[config.mk]
export PLATFORM = asap7
export DESIGN_NAME = adc_spi_responder
export DESIGN_NICKNAME = d
export VERILOG_FILES = /design/src/rtl/adc_spi_responder.sv
export SDC_FILE = /design/constraint.sdc
export NUM_CORES = 1
export LEC_CHECK = 0
export BUFFER_PORTS_ARGS = -buffer_cell BUFx2_ASAP7_75t_R
export CAP_MARGIN = 20
export CORE_AREA = 2 2 21.9 22.1
export CORNER = BC
export CTS_CLUSTER_DIAMETER = 50
export CTS_CLUSTER_SIZE = 25
export DETAILED_ROUTE_END_ITERATION = 7
export DIE_AREA = 0 0 23.9 24.1
export PLACE_DENSITY_LB_ADDON = 0.05
export SLEW_MARGIN = 20
export SYNTH_ARGS = -nofsm -noshare
export SYNTH_HDL_FRONTEND = slang
export SYNTH_SLANG_ARGS = --single-unit
[constraint.sdc]
# times in ps, capacitances in fF
create_clock -name aclk -period 298 [get_ports aclk]
set_input_delay 59.6 -clock aclk [delete_from_list [all_inputs] [get_ports aclk]]
set_output_delay 59.6 -clock aclk [all_outputs]
set_load 10 [all_outputs]
[src/rtl/adc_spi_responder.sv]
// rtl/adc_spi_responder.sv - SPI ADC target model: conversion frames from a sample buffer plus a 24-bit register-mode command path.
// Optional error counter in status[15:8] is compiled in with ADC_RESP_ERR_CNT_EN.
module adc_spi_responder #(
  parameter int NUM_SDI    = 4,
  parameter int DATA_WIDTH = 32
) (
  input  logic                  aclk,
  input  logic                  aresetn,
  input  logic                  spi_sck,
  input  logic                  spi_csn,
  input  logic                  spi_mosi,
  output logic [NUM_SDI-1:0]    spi_miso,
  input  logic [DATA_WIDTH-1:0] s_axis_tdata,
  input  logic                  s_axis_tvalid,
  output logic                  s_axis_tready,
  output logic [31:0]           status
);

  localparam int BEATS    = DATA_WIDTH / NUM_SDI;
  localparam int CMD_BITS = 24;
  localparam int CNT_MAX  = (BEATS > CMD_BITS) ? BEATS : CMD_BITS;
  localparam int CW       = $clog2(CNT_MAX + 1);

  localparam logic [CW-1:0] BEATS_C = CW'(BEATS);
  localparam logic [CW-1:0] CMD_C   = CW'(CMD_BITS);
  localparam logic [CW-1:0] MAX_C   = CW'(CNT_MAX);
  localparam logic [23:0]   EXIT_CMD = 24'h801401;

  typedef enum logic [1:0] {
    IDLE,
    CNV_FRAME,
    REG_FRAME
  } state_t;

  state_t state, state_d;

  logic [2:0] sck_q;
  logic [2:0] csn_q;
  logic [1:0] mosi_q;

  logic sck_rise, sck_fall, csn_rise, csn_fall, mosi_s;

  logic                  buf_valid;
  logic [DATA_WIDTH-1:0] buf_data;
  logic [DATA_WIDTH-1:0] shift;
  logic [CW-1:0]         bit_cnt;
  logic [CW-1:0]         cnt_lim;
  logic [23:0]           rx;
  logic [7:0]            rd_shift;
  logic [7:0]            rd_byte;
  logic [7:0]            regfile [16];
  logic                  reg_mode;
  logic                  underrun;
  logic                  aborted;
  logic [15:0]           last_cmd;
  logic [7:0]            err_cnt;

  logic cnv_start, reg_start, cmd_done, frame_abort;

  // csn synchronizer resets to "low" so a frame already in progress at reset
  // release produces no falling edge; the spurious rising edge lands in IDLE.
  always_ff @(posedge aclk or negedge aresetn) begin
    if (!aresetn) begin
      sck_q  <= '0;
      csn_q  <= '0;
      mosi_q <= '0;
    end else begin
      sck_q  <= {sck_q[1:0], spi_sck};
      csn_q  <= {csn_q[1:0], spi_csn};
      mosi_q <= {mosi_q[0], spi_mosi};
    end
  end

  assign sck_rise = sck_q[1] & ~sck_q[2];
  assign sck_fall = ~sck_q[1] & sck_q[2];
  assign csn_rise = csn_q[1] & ~csn_q[2];
  assign csn_fall = ~csn_q[1] & csn_q[2];
  assign mosi_s   = mosi_q[1];

  always_ff @(posedge aclk or negedge aresetn) begin
    if (!aresetn) state <= IDLE;
    else          state <= state_d;
  end

  always_comb begin
    state_d     = state;
    cnv_start   = 1'b0;
    reg_start   = 1'b0;
    cmd_done    = 1'b0;
    frame_abort = 1'b0;
    case (state)
      IDLE: begin
        if (csn_fall) begin
          if (reg_mode) begin
            state_d   = REG_FRAME;
            reg_start = 1'b1;
          end else begin
            state_d   = CNV_FRAME;
            cnv_start = 1'b1;
          end
        end
      end
      CNV_FRAME: begin
        if (csn_rise) begin
          state_d = IDLE;
          if (bit_cnt < BEATS_C)     frame_abort = 1'b1;
          else if (bit_cnt >= CMD_C) cmd_done    = 1'b1;
        end
      end
      REG_FRAME: begin
        if (csn_rise) begin
          state_d = IDLE;
          if (bit_cnt != CMD_C) frame_abort = 1'b1;
          else                  cmd_done    = 1'b1;
        end
      end
      default: state_d = IDLE;
    endcase
  end

  // A conversion frame long enough to carry 24 bits can also deliver the
  // register-mode entry command, so both frame types capture mosi.
  assign cnt_lim = (state == REG_FRAME) ? CMD_C : MAX_C;

  always_ff @(posedge aclk or negedge aresetn) begin
    if (!aresetn) begin
      buf_valid <= 1'b0;
      buf_data  <= '0;
      shift     <= '0;
      bit_cnt   <= '0;
      rx        <= '0;
      rd_shift  <= '0;
      rd_byte   <= '0;
      reg_mode  <= 1'b0;
      underrun  <= 1'b0;
      aborted   <= 1'b0;
      last_cmd  <= '0;
      for (int i = 0; i < 16; i++) regfile[i] <= '0;
    end else begin
      if (s_axis_tvalid && s_axis_tready) begin
        buf_data  <= s_axis_tdata;
        buf_valid <= 1'b1;
      end else if (cnv_start) begin
        buf_valid <= 1'b0;
      end

      if (cnv_start) begin
        shift <= buf_valid ? buf_data : '0;
        if (!buf_valid) underrun <= 1'b1;
      end else if (state == CNV_FRAME && sck_fall) begin
        shift <= shift << NUM_SDI;
      end

      if (cnv_start || reg_start) begin
        bit_cnt  <= '0;
        rx       <= '0;
        rd_shift <= reg_start ? rd_byte : 8'h00;
      end else if (state != IDLE) begin
        if (sck_rise && bit_cnt < cnt_lim) begin
          bit_cnt <= bit_cnt + 1'b1;
          if (bit_cnt < CMD_C) rx <= {rx[22:0], mosi_s};
        end
        if (state == REG_FRAME && sck_fall) rd_shift <= {rd_shift[6:0], 1'b0};
      end

      if (frame_abort) aborted <= 1'b1;

      if (cmd_done) begin
        last_cmd <= rx[23:8];
        if (rx == EXIT_CMD) begin
          reg_mode <= 1'b0;
        end else if (rx[23:21] == 3'b101) begin
          reg_mode <= 1'b1;
        end else if (rx[23]) begin
          if (rx[22:12] == '0) regfile[rx[11:8]] <= rx[7:0];
        end else begin
          rd_byte <= (rx[22:12] == '0) ? regfile[rx[11:8]] : 8'h00;
        end
      end
    end
  end

`ifdef ADC_RESP_ERR_CNT_EN
  always_ff @(posedge aclk or negedge aresetn) begin
    if (!aresetn)                          err_cnt <= '0;
    else if (frame_abort && err_cnt != 8'hFF) err_cnt <= err_cnt + 8'd1;
  end
`else
  assign err_cnt = '0;
`endif

  always_comb begin
    spi_miso = '0;
    case (state)
      CNV_FRAME: spi_miso    = shift[DATA_WIDTH-1 -: NUM_SDI];
      REG_FRAME: spi_miso[0] = rd_shift[7];
      default:   spi_miso    = '0;
    endcase
  end

  assign s_axis_tready = ~buf_valid;

  assign status = {last_cmd, err_cnt, 3'b000, aborted, underrun, reg_mode,
                   buf_valid, (state != IDLE)};

endmodule

-- After elaboration in Yosys (flattened, before gate mapping)
Cells that the tools add are included.
- magnitude comparators: 5
- shifts and indexed selects: 0
- div/mod/pow operators: 0
- $mul: 0
- equality and inequality tests: 7
- bitwise logic cells: 13
- reduce and logical (&&, ||, !) cells: 25
- add/subtract/negate cells: 1
- mux-type cells: 48
- operators with widths (kind ; number):
    $bwmux 128 ; 1
    $mux 24 ; 4
    $mux 32 ; 3
    $mux 8 ; 8
    $bmux 8 s4 ; 1
    $demux 8 s4 ; 1
    $eq 24x24->1 const B ; 1
    $mux 1 ; 19
    $reduce_bool 2->1 ; 8
    $mux 5 ; 3
    $logic_not 11->1 ; 1
    $ge 5x5->1 const B ; 2
    $reduce_and 2->1 ; 5
    $not 1->1 ; 8
    $mux 2 ; 3
    $pmux 1 s2 ; 3
    $add 5x1->5 const B ; 1
    $logic_and 1x1->1 ; 5
    $lt 5x1->1 const B ; 1
    $lt 5x4->1 const B ; 1
    $lt 5x5->1 const B ; 1
    $ne 5x5->1 const B ; 1
    $not 4->5 ; 1
    $reduce_and 5->1 ; 1
    other kinds (13) ; 16
- bits in latches: 0
- logic and storage cells: 130
- output and inout bits: 37
- RAM bits: 0
- bits of input ports: 38
- bits in read-only memories: 0
- register bits: 267
- memories: 0

-- Logic depth before layout (Yosys ltp)
Gate-level depths: netlist (run 1).
- depth after elaboration: 7
- gate-level depth with buffers: 8
- gate-level depth less buffers: 6

-- Least setup slack after synthesis (run 1)
Ideal clock, no wire load.
- kind: register -> register
- from: register state[1]
- to: register shift[21]
- arrival time: 239.0 ps
- setup slack: 43.8 ps
- required time: 282.8 ps
- cell stages (with the launch flop): 9
- period minus slack after synthesis: 254.2 ps
- cells stage by stage: DFFASRHQNx1 > AND2x2 > INVx1 > OR4x1 > BUFx2 > BUFx3 > OR3x1 > OA211x2 > AOI21x1
- longest elaborated chain between the ends: 3
- elaborated cells on any way between the ends: 6
- those cells by class: eq/ne (1); mux (2); reduce/logical (3)
- RTL lines (element ; RTL line ; RTL):
    from (decl) ; 35 ; state_t state, state_d;
    from (signal assigned) ; 82 ; else state <= state_d;
    $logic_not 2->1 or $eq 2x1->1 (tied branches) ; 91, 150 ;
    $mux 1 or $logic_and 1x1->1 (tied branches) ; 91, 150 ;
    $mux 32 or $reduce_bool 2->1 (tied branches) ; -- ;
    to (signal assigned) ; 148 ; shift <= buf_valid ? buf_data : '0;
    to (signal assigned) ; 151 ; shift <= shift << NUM_SDI;
    to (decl) ; 45 ; logic [DATA_WIDTH-1:0] shift;
Several ways; a longest one is shown, not always the timed one.
A chain may end at the register's enable or synchronous reset.

-- Worst setup path in the final report (run 1)
- from: register state[1]
- to: output port spi_miso[0]
- longest elaborated chain between the ends: 2
- elaborated cells on any way between the ends: 3
- those cells by class: eq/ne (2); mux (1)
- RTL lines (element ; RTL line ; RTL):
    $eq 2x2->1 or $eq 2x1->1 (tied branches) ; 194 ; case (state)
    $pmux 1 s2 * ; 194 ;
    to (decl) ; 12 ; output logic [NUM_SDI-1:0] spi_miso,
Every way passes the cells marked *; elsewhere a longest branch is shown, timed or not.

==> metrics.md, run 1 <==
| Metric | Value |
|---|---|
| Status | `finished clean` |
| DRC | `0` |
| Gr ovfl total | `0` |
| Hpwl dp | `about 2.8 mm` |
| Worst setup SP type | `register` |
| DR pass1 iterations | `6` |
| I/O Buffers | `63` |
| Layout area overhead | `11.5%` |
| Post-CTS setup buffers | `0` |
| Starting Density | `around 50%` |
| Post-Synthesis Cells | `1,338` |
| Wire per inst | `~2.4 um` |
| Gpl congestion | `~0.57` |
| Dpl cell area | `~210 sq um` |
| Routed WL | `roughly 4.3 mm` |
| Fmax | `~3600 MHz` |
| Clock-pin slew on the worst setup and hold paths | `22 ps` |
| Synth Flop Type | `DFFASRHQNx1` |
| Worst-Skew Late Latency | `72 ps` |
| Final net count | `between 1,500 and 2,000` |
| Synthesized area | `195 sq um` |
| Via count | `13,600` |
| First-pass GRT wire length | `6.61 mm` |
| Antenna Nets Post-Route | `0` |
| Synth Area per Inst | `0.146 sq um` |
| Core area | `about 390 sq um` |
| Unique masters post-synth | `27` |
| Reg2Reg Depth | `6` |
| Register area share after synthesis | `~52%` |
| Setup_tns | `0 ps` |
| Cell taking the most area after synthesis | `DFFASRHQNx1` |
| Placed Cells | `1,753` |
| Row cnt | `73` |
| CTS tree | `built` |
| Via-per-instance ratio | `between 7 and 8` |
| # resized after CTS | `0` |
| Fin crit share | `approximately 93%` |
| Synth async-reset ratio | `between 90% and 100%` |
| Largest net degree at the start of global routing | `65` |
| Diodes inserted | `0` |
| CTS Root Cell | `BUFx4` |
| TritonCTS Buffers | `14` |
| RR Startpoint | `rx[8]$_DFFE_PN0P_` |
| Crit path DAT | `roughly 220 ps` |
| Syn. warnings | `1` |
| # clock sinks | `267` |
| R2R Path End | `regfile[2]$_DFFE_PN0P_` |
| Cell with the most instances after synthesis | `DFFASRHQNx1` |
| Die ar. | `about 580 sq um` |
| Final count of pins violating max slew | `0` |
| Vias in the first global route | `roughly 12,000` |
| Reg2Reg Setup Slack | `about 36 ps` |
| Synth top area share | `51.9%` |
| Synth area leaders | `DFFASRHQNx1 52%, NAND2x1 9.5%, OA21x2 7.7%` |
| CP Capture Type | `output pin` |
| Non-filler cells, final | `~1,800` |
| Final Hold Vio Count | `0` |
| Die H | `24.1 um` |
| Design area | `217 sq um` |
| Setup Crit Path Kind | `reg2out` |
| Count of final setup violators | `0` |
| Post-synth top cells | `267 x DFFASRHQNx1, 211 x NAND2x1, 178 x INVx1, 148 x OA21x2, 103 x BUFx2` |
| Gr usage total | `under 10%` |
| Die X-Extent | `23.9 um` |
| Worst-path fanout max | `6` |
| Clk buf depth | `3` |
| Required time worst endpoint | `~240 ps` |
| Max cap viols | `0` |
| Fraction of layout instances using a drive strength above 1 | `26.9%` |
| Hold Path Class | `in2async` |
| RSZ-0062 raised after global routing | `no` |
| Slew headroom | `between 40% and 50%` |
| I/O Pins | `75` |
| Tmin final | `roughly 280 ps` |
| Clk_skew | `about 7.3 ps` |
| Worst-Margin Slew | `between 150 and 200 ps` |
| H-tree levels | `1` |
| DR iter-0 viols | `between 400 and 500` |
| PD cells | `11,100 mW/mm^2` |
| WHS | `a little under 6 ps` |
| Leakage | `between 100 and 150 nW` |
| #FFs+latches synth | `~270` |
| Peak VDD IR | `4.86 mV` |
[repair_timing]
action / CTS / global route
endpoints found under the setup margin: 0 / 0
hold buffers: 36 / 4
hold endpoints to repair: 41 / 4
[how the worst max path moves through the flow]
| stage | from | end | cells after the start |
|---|---|---|---|
| floorplan | state[1]$_DFFE_PN0P_ | shift[21]$_DFFE_PN0P_ | 8 |
| global placement | rx[17]$_DFFE_PN0P_ | regfile[121]$_DFFE_PN0P_ | 5 |
| detailed placement | rx[17]$_DFFE_PN0P_ | regfile[121]$_DFFE_PN0P_ | 5 |
| CTS | state[1]$_DFFE_PN0P_ | spi_miso[0] | 5 |
| global route | state[1]$_DFFE_PN0P_ | spi_miso[0] | 5 |
| finish | state[1]$_DFFE_PN0P_ | spi_miso[0] | 5 |
[cell families (layout without fill, tap and decap cells)]
kind of cell	count (synthesis)	after routing	synth area share [%]
buf+inv	284	333	7.98
fa+ha+maj	1	1	0.0673
flops	267	267	51.9
xor+xnor	2	2	0.164
simple gates	400	400	18.5
compound gates	382	382	21.3
other cells	2	278	0.0449
[per-layer routing]
| metal | vias up | GRT usage, % | wire length, um |
|---|---|---|---|
| M5 | 0 | 1.19 | 84 |
| M1 | 4850 | - | - |
| M2 | 7884 | 22.4 | 1690 |
| M3 | 763 | 17.5 | 2130 |
| M7 | - | 0 | 0 |
| M4 | 68 | 1.41 | 375 |
| M6 | 0 | 0 | 0 |
[worst max-delay path: stages (launching register included)]
cell	delay, ps
DFFASRHQNx1	58
INVx1	14
AND2x2	20
INVx1	11
OAI22x1	13
BUFx2	29
[flip-flops by register name (all words and copies together) (netlist names)]
name       count
buf_valid      1
csn_q          3
last_cmd      16
state          2
regfile      128
rd_byte        8
rx            24
sck_q          3
buf_data      32
mosi_q         2
aborted        1
bit_cnt        5
reg_mode       1
shift         32
underrun       1
rd_shift       8
[per-stage QoR]
stage          util, %  setup WS (ps)  total power [mW]
3_3_place_gp      54.2           46.7              1.80
3_5_place_dp      54.2           44.4              1.80
2_1_floorplan        -           43.8              1.71
6_report          55.6           21.0              2.41
5_1_grt           55.6           9.37              2.49
4_1_cts           55.6           17.1              2.42
[where the power goes]
part           internal (mW)  switching, mW  leakage (nW)
Combinational          0.208          0.300          83.6
Clock                  0.212          0.408          2.15
Sequential              1.14          0.142          28.1
Total                   1.56          0.851           114
[area by class of cell]
cell class                 instances  area [sq um]
clock inverter                     1         0.321
tie                              278          12.2
sequential                       267           101
timing repair buffer             139          11.1
multi-input combinational        785          78.1
fill                            2144           173
tap                              146          4.26
inverter                         178          7.79
clock buffer                      15          2.41
[placed cells by master (no fill, tap or decap), types with 10 or more instances in the layout]
cell         Yosys  routed
NOR2x1          40      40
OR3x1           58      58
DFFASRHQNx1    267     267
BUFx8            0      12
AO32x1          10      10
OAI21x1         20      20
OA21x2         148     148
BUFx2          103     102
NAND2x1        211     211
AO21x1          48      48
OA33x2          16      16
INVx1          178     178
OA211x2         99      99
AND5x1          19      19
AND4x1          21      21
AND2x2          13      13
BUFx3            3      30
AND3x1          21      21
TIELOx1          1      11
AOI21x1         36      36
TIEHIx1          1     267
(Power assumes the default switching activity.)
==> run 2, diff against run 1 <==
--- a/config.mk
+++ b/config.mk
@@ -7,6 +7,8 @@
 export LEC_CHECK = 0
 export BUFFER_PORTS_ARGS = -buffer_cell BUFx2_ASAP7_75t_R
 export CAP_MARGIN = 20
+export CELL_PAD_IN_SITES_DETAIL_PLACEMENT = 1
+export CELL_PAD_IN_SITES_GLOBAL_PLACEMENT = 1
 export CORE_AREA = 2 2 21.9 22.1
 export CORNER = BC
 export CTS_CLUSTER_DIAMETER = 50
==> metrics.md, run 2 (synthesis results as in run 1) <==
| Metric | Value |
|---|---|
| Filler Cell Count | `2,744 (+28%)` |
| Via count | `13,500 (-0.38%)` |
| Clk_skew | `5.53 ps (-1.77 ps)` |
| Clock-pin slew on the worst setup and hold paths | `21 ps (about the same)` |
| Critical-path top delay cell | `DFFASRHQNx1` |
| Worst path max stage delay | `54 ps (-4 ps)` |
| Top Family by Delay on Critical Path | `flip-flops` |
| CTS tree | `built` |
| RR Startpoint | `rx[16]$_DFFE_PN0P_` |
| Dpl cell area | `212 sq um (+0.18%)` |
| # clock sinks | `267 (unchanged)` |
| I/O Pins | `75 (unchanged)` |
| Final Hold Vio Count | `0 (unchanged)` |
| Largest net degree at the start of global routing | `63 (-3.1%)` |
| Worst-Margin Slew | `188 ps (+18.7 ps)` |
| PD cells | `11,100 mW/mm^2 (about the same)` |
| Final net count | `1,705 (+0.24%)` |
| Gpl congestion | `0.580 (+2.4%)` |
| Design area | `218 sq um (+0.21%)` |
| Hold-critical path endpoint | `sck_q[0]$_DFF_PN0_` |
| P_int | `1.56 mW (about the same)` |
| Fraction of layout instances using a drive strength above 1 | `27.1% (+0.18 points)` |
| Power consumption | `2.41 mW (+0.27%)` |
| Peak VDD IR | `4.27 mV (-12%)` |
| Worst setup SP type | `register` |
| Crit path DAT | `222 ps (+5 ps)` |
| Die H | `24.1 um (unchanged)` |
| Gate power share | `21.1% (about the same)` |
| Status | `finished clean` |
| Setup_tns | `0 ps (unchanged)` |
| DRC | `0 (unchanged)` |
| Max reg flops | `128 (unchanged)` |
| Reg2Reg Depth | `5 (-1)` |
| Hpwl dp | `3.10 mm (+9.3%)` |
| Max cap viols | `0 (unchanged)` |
| R2R Path End | `regfile[62]$_DFFE_PN0P_` |
| Row cnt | `73 (unchanged)` |
| Leakage | `114 nW (+0.41%)` |
| Gr ovfl total | `0 (unchanged)` |
| Worst-path fanout max | `5 (-1)` |
| Top Registers | `regfile (128), buf_data (32), shift (32)` |
| H-tree levels | `1 (unchanged)` |
| Reg2Reg Setup Slack | `38 ps (+2 ps)` |
| Required time worst endpoint | `238 ps (about the same)` |
| Most frequent cells in the layout | `267 x DFFASRHQNx1, 267 x TIEHIx1, 211 x NAND2x1` |
| Clock power share | `25.7% (about the same)` |
| Hold Path Class | `in2reg` |
| DR iter-0 viols | `422 (-0.24%)` |
| Antenna Nets Post-Route | `0 (unchanged)` |
| Routed WL | `4.58 mm (+7.2%)` |
| Flop pwr share | `53.2% (about the same)` |
| Die X-Extent | `23.9 um (unchanged)` |
| First-pass GRT wire length | `6.99 mm (+5.7%)` |
| Slew headroom | `41.1% (-5.8 points)` |
| Tmin final | `282 ps (+4.88 ps)` |
| NetSw | `0.856 mW (+0.58%)` |
| Placed Cells | `1,756 (+0.17%)` |
| Net Sw Frac | `35.5% (+0.11 points)` |
| Die ar. | `576 sq um (unchanged)` |
| CP Capture Type | `output pin` |
| Diodes inserted | `0 (unchanged)` |
| Count of final setup violators | `0 (unchanged)` |
| Starting Density | `49.9% (unchanged)` |
| Gr usage total | `9.33% (+0.64 points)` |
| Core area | `391 sq um (unchanged)` |
| Hold Crit Start | `spi_sck` |
| Vias in the first global route | `12,500 (+5.4%)` |
| Clk buf depth | `3 (unchanged)` |
| DR pass1 iterations | `4 (-2)` |
| Most flop-heavy register | `regfile` |
| CTS Hold Buffers Added | `39 (+8.3%)` |
| I/O Buffers | `63 (unchanged)` |
| Layout area overhead | `11.7%` |
| # resized after CTS | `0 (unchanged)` |
| CTS Root Cell | `BUFx4` |
| RSZ-0062 raised after global routing | `no` |
| CP Buf/Inv Count | `2 (-1)` |
| Setup Crit Path Kind | `reg2out` |
| Worst hold path depth | `3` |
| Cell Chain, Critical Path | `INVx1, NAND2x1, OAI22x1, BUFx2` |
| Final count of pins violating max slew | `0 (unchanged)` |
| Fin crit share | `94.6% (+1.6 points)` |
| Fmax | `3550 MHz (-1.7%)` |
| Post-CTS setup buffers | `0 (unchanged)` |
| Worst-Skew Late Latency | `71 ps (about the same)` |
| TritonCTS Buffers | `14 (unchanged)` |
| Wire per inst | `2.53 um (+7.0%)` |
| Via-per-instance ratio | `7.45 (-0.60%)` |
| Non-filler cells, final | `1,813 (+0.22%)` |
==> run 2: stage by stage <==
step	setup WS [ps]	hold WS [ps]	util (%)
floorplan	43.8	30.8	-
CTS	14.3	0.263	55.7
finish	16.2	9.59	55.8
detailed placement	47.2	31.5	54.3
global placement	51.4	31.0	54.3
global route	6.79	5.68	55.8
==> run 2: worst max path at each step <==
stage | start | endpoint | slack (ps) | cells after the start
floorplan | state[1]$_DFFE_PN0P_ | shift[21]$_DFFE_PN0P_ | 44 | 8
detailed placement | rx[16]$_DFFE_PN0P_ | regfile[124]$_DFFE_PN0P_ | 47 | 5
global route | state[0]$_DFFE_PN0P_ | spi_miso[0] | 7 | 4
finish | state[0]$_DFFE_PN0P_ | spi_miso[0] | 16 | 4
global placement | rx[13]$_DFFE_PN0P_ | regfile[124]$_DFFE_PN0P_ | 51 | 5
CTS | state[0]$_DFFE_PN0P_ | spi_miso[0] | 14 | 4
==> run 2: power groups by stage <==
stage	clock (mW)	sequential, mW	combinational, mW
after floorplan	0	1.28	0.426
after global placement	0	1.31	0.489
after detailed placement	0	1.31	0.496
after CTS	0.626	1.28	0.508
after global routing	0.659	1.29	0.535
final	0.621	1.28	0.509
==> run 2: per-layer routing <==
metal  up-vias  track usage, %  wire [um]
M2        7847            22.6       1720
M5           0            1.34         88
M4          76            1.80        428
M1        4858               -          -
M3         733            19.6       2350
M7           -               0          0
M6           0               0          0
==> run 2: layout make-up <==
class / count / area, sq um / area share (%)
tie cells: 278 / 12.2 / 5.58
well taps: 146 / 4.26 / 1.95
inverters: 178 / 7.79 / 3.58
repair buffers: 143 / 11.5 / 5.28
multi-input cells: 785 / 78.1 / 35.9
flip-flops and latches: 267 / 101 / 46.5
clock inverters: 1 / 0.321 / 0.147
clock buffers: 15 / 2.41 / 1.10
==> run 2: worst register-to-register path: stages, from the launching register on <==
cell and delay, ps:
DFFASRHQNx1 55, AND4x1 29, AND5x1 34, AND4x2 48, AND4x1 54, OA21x2 25
==> run 3, diff against run 2 <==
==> constraint.sdc (replaced) <==
# times in ps, capacitances in fF
create_clock -name aclk -period 298 [get_ports aclk]
set_input_delay 29.8 -clock aclk [delete_from_list [all_inputs] [get_ports aclk]]
set_output_delay 29.8 -clock aclk [all_outputs]
set_load 10 [all_outputs]
==> metrics.md, run 3 (synthesis results as in run 1) <==
| Metric | Value |
|---|---|
| Status | `finished clean` |
| Slew headroom | `58.4% (+17 points)` |
| DR pass1 iterations | `4 (unchanged)` |
| Worst-Margin Slew | `133 ps (-55.3 ps)` |
| Setup Crit Path Kind | `reg2reg` |
| Tmin final | `259 ps (-23.3 ps)` |
| First-pass GRT wire length | `7.16 mm (+2.5%)` |
| Non-filler cells, final | `1,889 (+4.2%)` |
| Most flop-heavy register | `regfile` |
| Required time worst endpoint | `353 ps (+115 ps)` |
| H-tree levels | `1 (unchanged)` |
| Final Hold Vio Count | `0 (unchanged)` |
| Largest net degree at the start of global routing | `61 (-3.2%)` |
| CTS tree | `built` |
| Vias in the first global route | `12,900 (+3.2%)` |
| I/O Pins | `75 (unchanged)` |
| Antenna Nets Post-Route | `0 (unchanged)` |
| Gr ovfl total | `0 (unchanged)` |
| RSZ-0062 raised after global routing | `no` |
| Clk_skew | `5.29 ps (-0.238 ps)` |
| Final count of pins violating max slew | `0 (unchanged)` |
| # clock sinks | `267 (unchanged)` |
| Worst-path fanout max | `16 (+11)` |
| DR iter-0 viols | `414 (-1.9%)` |
| Worst-Skew Late Latency | `69 ps (about the same)` |
| Setup_tns | `0 ps (unchanged)` |
| Fraction of layout instances using a drive strength above 1 | `30.2% (+3.2 points)` |
| Via-per-instance ratio | `7.42 (-0.51%)` |
| Hold Path Class | `in2reg` |
| Core area | `391 sq um (unchanged)` |
| Most frequent cells in the layout | `267 x DFFASRHQNx1, 267 x TIEHIx1, 211 x NAND2x1` |
| Top Registers | `regfile (128), buf_data (32), shift (32)` |
| Row cnt | `73 (unchanged)` |
| Starting Density | `49.9% (unchanged)` |
| WHS | `5.67 ps (-3.92 ps)` |
| Hpwl dp | `3.07 mm (-1.1%)` |
| Die ar. | `576 sq um (unchanged)` |
| Die H | `24.1 um (unchanged)` |
| Fmax | `3870 MHz (+9.0%)` |
| TritonCTS Buffers | `14 (unchanged)` |
| Dpl cell area | `212 sq um (about the same)` |
| Placed Cells | `1,758 (+0.11%)` |
| CP Capture Type | `register` |
| Final net count | `1,781 (+4.5%)` |
| Crit path DAT | `314 ps (+92 ps)` |
| Max cap viols | `0 (unchanged)` |
| PD cells | `11,200 mW/mm^2 (+0.81%)` |
| CTS Root Cell | `BUFx4` |
| Fin crit share | `86.8% (-7.8 points)` |
| Layout area overhead | `14.5%` |
| Clock-pin slew on the worst setup and hold paths | `22 ps (about the same)` |
| Via count | `14,000 (+3.7%)` |
| Clk buf depth | `3 (unchanged)` |
| Wire per inst | `2.45 um (-2.9%)` |
| Diodes inserted | `0 (unchanged)` |
| Peak VDD IR | `4.40 mV (+3.1%)` |
| Gpl congestion | `0.577 (-0.53%)` |
| Routed WL | `4.63 mm (+1.2%)` |
| DRC | `0 (unchanged)` |
| Gr usage total | `9.51% (+0.18 points)` |
| Worst setup SP type | `register` |
| Die X-Extent | `23.9 um (unchanged)` |
| Leakage | `118 nW (+2.9%)` |
| Count of final setup violators | `0 (unchanged)` |
| Max reg flops | `128 (unchanged)` |
| I/O Buffers | `63 (unchanged)` |
| Design area | `223 sq um (+2.5%)` |
[run 3: cell types whose count changed in the layout (fill, tap and decap cells not counted), sizes merged]
| cell | before | now |
|---|---|---|
| BUF | 158 | 234 |
[run 3: cell type report]
type	count	area, sq um
clock buffer	15	2.41
inverter	178	7.79
fill	2789	167
tie	278	12.2
clock inverter	1	0.321
sequential	267	101
multi-input combinational	785	78.1
timing repair buffer	219	17.0
tap	146	4.26
[run 3: layer usage]
| metal | GRT usage (%) | part of all wire, % | vias to the layer above | routed length, um |
|---|---|---|---|---|
| M2 | 22.9 | 37 | 8073 | 1720 |
| M3 | 20.2 | 51 | 847 | 2380 |
| M1 | - | - | 5010 | - |
| M5 | 1.17 | 1.6 | 0 | 75 |
| M6 | 0 | 0 | 0 | 0 |
| M4 | 1.97 | 9.9 | 79 | 461 |
| M7 | 0 | 0 | - | 0 |
[run 3: worst max-delay path: stages (launching register included)]
cell         delay [ps]
DFFASRHQNx1          55
AND4x1               29
AND5x1               33
AND4x2               48
AND4x1               46
OA21x2               23
[run 3: per-stage QoR]
step | total power, mW | setup slack, ps | utilization [%]
6_report | 2.49 | 39.5 | 57.2
5_1_grt | 2.58 | 36.3 | 57.2
4_1_cts | 2.50 | 41.8 | 57.2
3_5_place_dp | 1.81 | 47.6 | 54.3
3_3_place_gp | 1.80 | 50.9 | 54.3
2_1_floorplan | 1.71 | 43.8 | -
[run 3: path summary, 6_finish.rpt]
check | startpoint | end | cells after the start | slack, ps
max | rx[13]$_DFFE_PN0P_ | regfile[62]$_DFFE_PN0P_ | 5 | 39
min | s_axis_tdata[8] | buf_data[8]$_DFFE_PN0P_ | 5 | 6
max reg2reg | rx[13]$_DFFE_PN0P_ | regfile[62]$_DFFE_PN0P_ | 5 | 39
min reg2reg | mosi_q[0]$_DFF_PN0_ | mosi_q[1]$_DFF_PN0_ | 1 | 32
max in group asynchronous | aresetn | sck_q[2]$_DFF_PN0_ | 5 | 213
min in group asynchronous | aresetn | bit_cnt[0]$_DFFE_PN0P_ | 4 | 12
[run 3: what timing repair did]
| action | 4_1_cts | 5_1_grt |
|---|---|---|
| setup buffers | 0 | 0 |
| hold buffers | 115 | 0 |
| resized for setup | 0 | 0 |
| endpoints found under the hold margin | 104 | 0 |
[run 3: power breakdown]
| group | internal [mW] | switching [mW] | total, mW |
|---|---|---|---|
| Clock | 0.212 | 0.405 | 0.617 |
| Sequential | 1.14 | 0.146 | 1.28 |
| Combinational | 0.271 | 0.325 | 0.596 |
| Total | 1.62 | 0.876 | 2.49 |
